File: src/rtl/mem_arbiter_rr.sv
// Round-robin SRAM arbiter: NUM_CH write-source channels and NUM_CH read-sink
// channels share one single-port synchronous SRAM. Each channel owns a ring
// region of 2^DEPTH_LOG2 words. Channels are serviced in bursts of at most
// MAX_BURST accesses.
module mem_arbiter_rr #(
  parameter int NUM_CH     = 4,
  parameter int DATA_W     = 16,
  parameter int DEPTH_LOG2 = 10,
  parameter int ADDR_W     = 23,
  parameter int MAX_BURST  = 16
) (
  input  logic                           clk,
  input  logic                           reset,
  input  logic [NUM_CH-1:0]              ch_enable,
  input  logic [NUM_CH-1:0]              ch_clear,
  input  logic [NUM_CH*DATA_W-1:0]       wsrc_data,
  input  logic [NUM_CH-1:0]              wsrc_valid,
  output logic [NUM_CH-1:0]              wsrc_rd,
  output logic [DATA_W-1:0]              rdst_data,
  output logic [NUM_CH-1:0]              rdst_wr,
  input  logic [NUM_CH-1:0]              rdst_afull,
  output logic [ADDR_W-1:0]              mem_addr,
  output logic [DATA_W-1:0]              mem_wdata,
  input  logic [DATA_W-1:0]              mem_rdata,
  output logic                           mem_en,
  output logic                           mem_we,
  output logic [NUM_CH*(DEPTH_LOG2+1)-1:0] fill,
  output logic [NUM_CH-1:0]              full,
  output logic [NUM_CH*32-1:0]           wr_total
);

  localparam int CH_W   = (NUM_CH > 1) ? $clog2(NUM_CH) : 1;
  localparam int FILL_W = DEPTH_LOG2 + 1;
  localparam int BCNT_W = $clog2(MAX_BURST + 1);
  localparam logic [FILL_W-1:0] DEPTH     = {1'b1, {DEPTH_LOG2{1'b0}}};
  localparam logic [BCNT_W-1:0] BURST_MAX = BCNT_W'(MAX_BURST);
  localparam logic [CH_W-1:0]   LAST_CH   = CH_W'(NUM_CH - 1);

  typedef enum logic {ST_SCAN, ST_BURST} state_t;

  state_t              state;
  logic                slot_rd;   // 0 = write slots W*, 1 = read slots R*
  logic [CH_W-1:0]     slot_ch;
  logic [BCNT_W-1:0]   bcnt;

  logic [DEPTH_LOG2-1:0] wp       [NUM_CH];
  logic [DEPTH_LOG2-1:0] rp       [NUM_CH];
  logic [FILL_W-1:0]     fill_q   [NUM_CH];
  logic [31:0]           total_q  [NUM_CH];
  logic [NUM_CH-1:0]     rdst_wr_q;

  logic [DATA_W-1:0]     src_word [NUM_CH];
  logic [FILL_W-1:0]     cur_fill;
  logic                  wr_elig;
  logic                  rd_elig;
  logic                  slot_elig;
  logic                  burst_go;
  logic                  acc_wr;
  logic                  acc_rd;
  logic [ADDR_W-1:0]     base;

  // Current-slot eligibility and the per-cycle access decision
  always_comb begin
    for (int unsigned c = 0; c < NUM_CH; c++) begin
      src_word[c] = wsrc_data[c*DATA_W +: DATA_W];
    end
    cur_fill  = fill_q[slot_ch];
    wr_elig   = ch_enable[slot_ch] && wsrc_valid[slot_ch] && (cur_fill != DEPTH);
    rd_elig   = ch_enable[slot_ch] && (cur_fill != '0) && !rdst_afull[slot_ch];
    slot_elig = slot_rd ? rd_elig : wr_elig;
    // A clear on the serviced channel kills the access in the same cycle
    burst_go  = (state == ST_BURST) && slot_elig && !ch_clear[slot_ch] &&
                (bcnt < BURST_MAX) && !reset;
    acc_wr    = burst_go && !slot_rd;
    acc_rd    = burst_go && slot_rd;
    base      = ADDR_W'(slot_ch) << DEPTH_LOG2;
  end

  // SRAM and FIFO strobes, driven combinationally from the access decision
  always_comb begin
    mem_en    = burst_go;
    mem_we    = acc_wr;
    mem_addr  = '0;
    mem_wdata = '0;
    wsrc_rd   = '0;
    if (acc_wr) begin
      mem_addr         = base | ADDR_W'(wp[slot_ch]);
      mem_wdata        = src_word[slot_ch];
      wsrc_rd[slot_ch] = 1'b1;
    end else if (acc_rd) begin
      mem_addr = base | ADDR_W'(rp[slot_ch]);
    end
    rdst_wr   = reset ? '0 : rdst_wr_q;
    rdst_data = (!reset && (rdst_wr_q != '0)) ? mem_rdata : '0;
  end

  // Flatten per-channel status onto the packed output buses
  always_comb begin
    fill     = '0;
    full     = '0;
    wr_total = '0;
    for (int unsigned c = 0; c < NUM_CH; c++) begin
      fill[c*FILL_W +: FILL_W] = fill_q[c];
      full[c]                  = (fill_q[c] == DEPTH);
      wr_total[c*32 +: 32]     = total_q[c];
    end
  end

  // Slot scheduler: SCAN tests one slot per cycle, BURST issues accesses
  always_ff @(posedge clk) begin
    if (reset) begin
      state   <= ST_SCAN;
      slot_rd <= 1'b0;
      slot_ch <= '0;
      bcnt    <= '0;
    end else begin
      case (state)
        ST_SCAN: begin
          if (slot_elig) begin
            state <= ST_BURST;
            bcnt  <= '0;
          end else if (slot_ch == LAST_CH) begin
            slot_ch <= '0;
            slot_rd <= ~slot_rd;
          end else begin
            slot_ch <= slot_ch + 1'b1;
          end
        end
        ST_BURST: begin
          if (burst_go) begin
            bcnt <= bcnt + 1'b1;
          end else begin
            state <= ST_SCAN;
            if (slot_ch == LAST_CH) begin
              slot_ch <= '0;
              slot_rd <= ~slot_rd;
            end else begin
              slot_ch <= slot_ch + 1'b1;
            end
          end
        end
        default: state <= ST_SCAN;
      endcase
    end
  end

  // Per-channel pointers, occupancy, write totals and the read-return strobe
  always_ff @(posedge clk) begin
    if (reset) begin
      rdst_wr_q <= '0;
      for (int unsigned c = 0; c < NUM_CH; c++) begin
        wp[c]      <= '0;
        rp[c]      <= '0;
        fill_q[c]  <= '0;
        total_q[c] <= '0;
      end
    end else begin
      // Return strobe trails the issue by one cycle, independent of later clears
      for (int unsigned c = 0; c < NUM_CH; c++) begin
        rdst_wr_q[c] <= acc_rd && (slot_ch == CH_W'(c));
      end
      for (int unsigned c = 0; c < NUM_CH; c++) begin
        if (ch_clear[c]) begin
          wp[c]      <= '0;
          rp[c]      <= '0;
          fill_q[c]  <= '0;
          total_q[c] <= '0;
        end else if (acc_wr && (slot_ch == CH_W'(c))) begin
          wp[c]      <= wp[c] + 1'b1;
          fill_q[c]  <= fill_q[c] + 1'b1;
          total_q[c] <= total_q[c] + 32'd1;
        end else if (acc_rd && (slot_ch == CH_W'(c))) begin
          rp[c]     <= rp[c] + 1'b1;
          fill_q[c] <= fill_q[c] - 1'b1;
        end
      end
    end
  end

endmodule

File: config.mk
export PLATFORM = asap7
export DESIGN_NAME = mem_arbiter_rr
export DESIGN_NICKNAME = d
export VERILOG_FILES = /design/src/rtl/mem_arbiter_rr.sv
export SDC_FILE = /design/constraint.sdc
export NUM_CORES = 1
export LEC_CHECK = 0
export BUFFER_PORTS_ARGS = -buffer_cell BUFx2_ASAP7_75t_R
export CORE_ASPECT_RATIO = 1.4
export CORE_MARGIN = 2.5
export CORE_UTILIZATION = 54
export CORNER = WC
export DETAILED_ROUTE_END_ITERATION = 6
export GPL_ROUTABILITY_DRIVEN = 1
export PLACE_DENSITY = 0.83
export SETUP_SLACK_MARGIN = 5.0
export SYNTH_ARGS = -nofsm -noshare
export SYNTH_HDL_FRONTEND = slang
export SYNTH_SLANG_ARGS = --single-unit
File: constraint.sdc
# times in ps, capacitances in fF
create_clock -name clk -period 1150 [get_ports clk]
set_clock_uncertainty 15 [all_clocks]
set_input_delay 0 -clock clk [delete_from_list [all_inputs] [get_ports clk]]
set_output_delay 0 -clock clk [all_outputs]
set_load 2 [all_outputs]
Yosys cells after proc, flatten, opt, wreduce, memory -nomap -nowiden

Memories as Yosys holds them, arrays and structs flattened. A register that Yosys moved wholly into a read port is not among the register bits.
Index checks and enable logic that the tools add are counted.
W data, S select, Z words.

Word-level logic and storage cells: 243
Memories kept: 4
Bits in registers: 13
RAM bits: 252

Memories:

| memory  | depth | width | rd ports | clocked after Yosys merged registers in | wr ports | RTL line | source |
|---|---|---|---|---|---|---|---|
| total_q | 4     | 32    | 4        | 0                                       | 4        | 49       | `logic [31:0] total_q [NUM_CH];` |
| fill_q  | 4     | 11    | 5        | 1                                       | 4        | 48       | `logic [FILL_W-1:0] fill_q [NUM_CH];` |
| rp      | 4     | 10    | 5        | 1                                       | 4        | 47       | `logic [DEPTH_LOG2-1:0] rp [NUM_CH];` |
| wp      | 4     | 10    | 5        | 1                                       | 4        | 46       | `logic [DEPTH_LOG2-1:0] wp [NUM_CH];` |

Eq/ne operators: 12
Reductions and logical operators: 29
$lt $le $gt $ge: 4
$add $sub $neg: 22
Mux-type cells: 126
Bitwise gates (word level): 41

Operator list:

| kind                    | count |
|---|---|
| $mux W32                | 8 |
| $mux W10                | 16 |
| $mux W11                | 12 |
| $add A32 B1 Y32 const B | 4 |
| $add A10 B1 Y10 const B | 8 |
| $mux W16                | 4 |
| $mux W1                 | 61 |
| $add A11 B1 Y11 const B | 4 |
| $eq A11 B11 Y1 const B  | 4 |
| $sub A11 B1 Y11 const B | 4 |
| $or A1 B1 Y1            | 36 |
| $bmux W16 S2            | 1 |
| $mux W12                | 2 |
| $or A12 B10 Y12         | 2 |
| $logic_and A1 B1 Y1     | 20 |
| $mux W2                 | 9 |
| $ne A11 B11 Y1 const B  | 1 |
| $reduce_bool A11 Y1     | 1 |
| $mux W5                 | 2 |
| $pmux W5 S2             | 1 |
| $bmux W1 S2             | 4 |
| $mux W4                 | 2 |
| $ne A2 B2 Y1 const B    | 4 |
| $add A5 B1 Y5 const B   | 1 |
| other kinds (16)        | 23 |

Logic depth before layout (Yosys ltp)

Depth after elaboration: 17
Gate-level depth with buffers: 14
Gate-level depth less buffers: 9

Worst setup path after synthesis

Ideal clock, no wire load.

Kind: reg-to-reg
Start point: mem total_q[1][1] (netlist: total_q[0][33])
End point: mem total_q[1][31] (netlist: total_q[0][63])
Path slack: 445.6 ps
Arrival time: 680.2 ps
Buffers on the path: 0
Stages on the path, launching flop included: 9
Path through: DFFHQNx1 -> OR4x2 -> OR5x1 -> OR5x2 -> OR4x1 -> OR5x1 -> OR5x1 -> AND3x1 -> AO21x2

RTL lines:

| what               | RTL line |
|---|---|
| start: declaration | 49 |

==> results.cfg <==
[synth]
ys_warn_count = 1
ys_seq_area_share_pct = 32.39
netlist_instances = 2108
synth_flop_cell = DFFHQNx1_ASAP7_75t_R
postSynthRegisterBits = 267
synth-xor-area-share_pct = 1.068
synth_adder_area_share_pct = 0
yosys.area_share.simple_pct = 27.80
synth-compound-area-share_pct = 28.50
netlist_area_um2 = 240.4
combinational_family_with_the_most_area_after_synthesis = compound AO/OA/AOI/OAI gates
synth.avg_cell_area_um2 = 0.1140
ys_async_sr_fraction_pct = 0
synth.lib_cells_used.distinct = 41

[final_layout]
antenna_cells = 0
most-common-layout-cells = 361 x BUFx2_ASAP7_75t_R, 264 x DFFHQNx1_ASAP7_75t_R, 261 x INVx1_ASAP7_75t_R, 254 x AO21x1_ASAP7_75t_R, 131 x OR3x1_ASAP7_75t_R
syn_to_final_growth_pct = 10.86
number_of_filler_instances_in_the_final_layout = 2375
multi_input_comb_area_um2 = 137.9
post_route_cells_drive_above_1_share_pct = 34.28
final_common_cell = BUFx2_ASAP7_75t_R
num-nets-final = 2419
seq_area_um2 = 77.92

[placed_design]
dp.final_hpwl_um = 4930
count_of_port_buffers_added_during_placement = 327
gp_congestion = 0.5962

[timing]
worstMarginPinSlew_ps = 270.7
total_count_of_hold_check_failures_in_the_final_report = 0
min_period_over_period_pct = 89.36
slew_violations = 0
final_sum_of_negative_setup_slack_ps = 0
worst_slew_margin_relative_to_its_limit_pct = 15.41
rsz0062_at_grt = no
holdWs_ps = 4.973
finalWorstPathRequiredPeriod_ps = 1028
fmax_mhz = 973.1
setup_viol = 0

[clock_network]
post-cts-setup-buffers = 0
tritoncts_num_sinks = 267
clk_path_buf_depth = 3
cts_tree = done
clk_pin_slew_ps = 23
insertion_delay_ps = 126
number_of_buffers_created_by_cts = 16
clock_tree.htree_level_count = 1
clockRootBuffer = BUFx8_ASAP7_75t_R

[pwr]
p_per_area_nw_per_um2 = 2160
worst_ir_drop_vdd_uv = 1074
pnr_total_power_uw = 575.7
power.leakage_nw = 3777

[die]
total_die_area_um2 = 684.0
starting_density_pct = 55.07
count_of_standard_cell_rows = 91
floorplan.io_pins = 339
fp.dieW_um = 22.83
fp.coreArea_um2 = 436.5
die_y_um = 29.96

[setup_path]
worstSetupPathType = flip-flop to output port
setup.worst_path.end_class = output port
worstPathArrival_ps = 1013
req_time_crit_path_ps = 1135
worstPathMaxFanout = 26
critPathLaunchType = flip-flop

[grt]
grt_use_total_pct = 10.56
grt_pass1_vias = 18260
wire_length_of_the_first_global_routing_pass_um = 9593
pin_count_of_the_biggest_net_entering_global_routing = 49
globalRouteOverflowTotal = 0

[detailed_routing]
drc = 0
drtPass1Iterations = 6
post_route_wl_um = 6369
drt-initial-drc-count = 547
vias = 19880
ratio_of_routed_vias_to_standard_cells = 7.909
ant_nets = 0
routedWlPerCell_um = 2.534

[flow_run]
maxCapViolations = 0

[worst_hold_path]
min_delay_startpoint = ch_clear[3]
timing.hold.worst.class = primary input to flip-flop

[status]
outcome = finished clean
[metal layers]
layer / GRT usage [%] / routed length, µm
M5: 3.027 / 286
M7: 0 / 0
M4: 5.740 / 947
M2: 20.13 / 2020
M6: 0 / 3
M3: 22.37 / 3112
[flip-flops by register name, summed over array words and instances, names as in the netlist, named ones only]
signal,cells
slot_ch,2
bcnt,5
total_q,128
fill_q,44
slot_rd,1
rdst_wr_q,4
state,1
wp,40
rp,40
[logic make-up after synthesis]
kind of cell	Yosys count
AND/OR/NAND/NOR	734
AO/OA/AOI/OAI	648
buffers and inverters	442
flip-flops	267
XOR/XNOR	16
other	1
[synthesized netlist by cell type, drive strengths merged (3+ instances only)]
| library cell | number | share of area, % |
|---|---|---|
| OR4 | 58 | 2.5 |
| AO221 | 17 | 1.0 |
| XOR2 | 5 | 0.33 |
| OR5 | 26 | 1.3 |
| DFFHQN | 267 | 32 |
| AOI22 | 5 | 0.30 |
| AO21 | 255 | 9.3 |
| OA211 | 90 | 4.4 |
| INV | 265 | 4.8 |
| AOI211 | 3 | 0.22 |
| AND3 | 101 | 3.7 |
| OAI22 | 5 | 0.30 |
| BUF | 177 | 5.4 |
| OAI21 | 107 | 5.2 |
| AOI21 | 27 | 1.3 |
| AND4 | 21 | 0.89 |
| XNOR2 | 11 | 0.73 |
| OR3 | 131 | 4.8 |
| AND2 | 118 | 4.3 |
| NAND2 | 88 | 3.2 |
| OA22 | 6 | 0.36 |
| AO32 | 32 | 1.6 |
| OR2 | 73 | 2.7 |
| NOR2 | 103 | 3.7 |
| OA21 | 91 | 3.9 |
| AND5 | 12 | 0.58 |
| AO22 | 4 | 0.22 |
[through the flow]
| step | utilization, % | area [µm²] | std cells | setup slack, ps |
|---|---|---|---|---|
| 5_1_grt | 61.04 | 266.5 | 2513 | 95.34 |
| 6_report | 61.04 | 266.5 | 2513 | 122.4 |
| 4_1_cts | 61.04 | 266.5 | 2513 | 139.9 |
| 3_3_place_gp | 59.24 | 258.6 | 2469 | 214.0 |
| 3_5_place_dp | 59.24 | 258.6 | 2469 | 198.7 |
| 2_1_floorplan | - | 240.8 | 2118 | 445.6 |
[path summary, 6_finish.rpt]
path                   to  slack, ps  depth (start not counted)
max          mem_wdata[2]        122                          9
min reg2reg      rp[2][9]         64                          1
min              rp[3][3]          5                          6
max reg2reg  fill_q[3][7]        156                          9
[worst max-delay path: stages (launching register included)]
cell,delay [ps]
DFFHQNx1_ASAP7_75t_R,170
INVx1_ASAP7_75t_R,139
OA211x2_ASAP7_75t_R,112
OAI21x1_ASAP7_75t_R,30
AND3x1_ASAP7_75t_R,91
OR3x1_ASAP7_75t_R,88
INVx1_ASAP7_75t_R,33
AND2x2_ASAP7_75t_R,82
OA211x2_ASAP7_75t_R,95
BUFx2_ASAP7_75t_R,39
[timing repair]
item | in CTS | in global routing
hold buffers | 16 | 0
endpoints found under the hold margin | 45 | 0
gates resized for setup | 0 | 0
endpoints found under the setup margin | 0 | 0
[layout make-up]
cell class / instances / area share [%]
clock buffer: 26 / 2.358
clock inverter: 2 / 0.1587
inverter: 265 / 4.372
multi-input combinational: 1398 / 51.75
sequential: 267 / 29.24
tap: 182 / 1.992
tie: 11 / 0.1806
timing repair buffer: 362 / 9.947
[where the power goes]
part,switching (mW),total (mW),internal (mW),leakage (nW)
Combinational,0.0814,0.161,0.0768,2960
Clock,0.0767,0.166,0.0888,136
Sequential,0.0198,0.249,0.228,682
Total,0.178,0.576,0.394,3780
(Power assumes the default switching activity.)
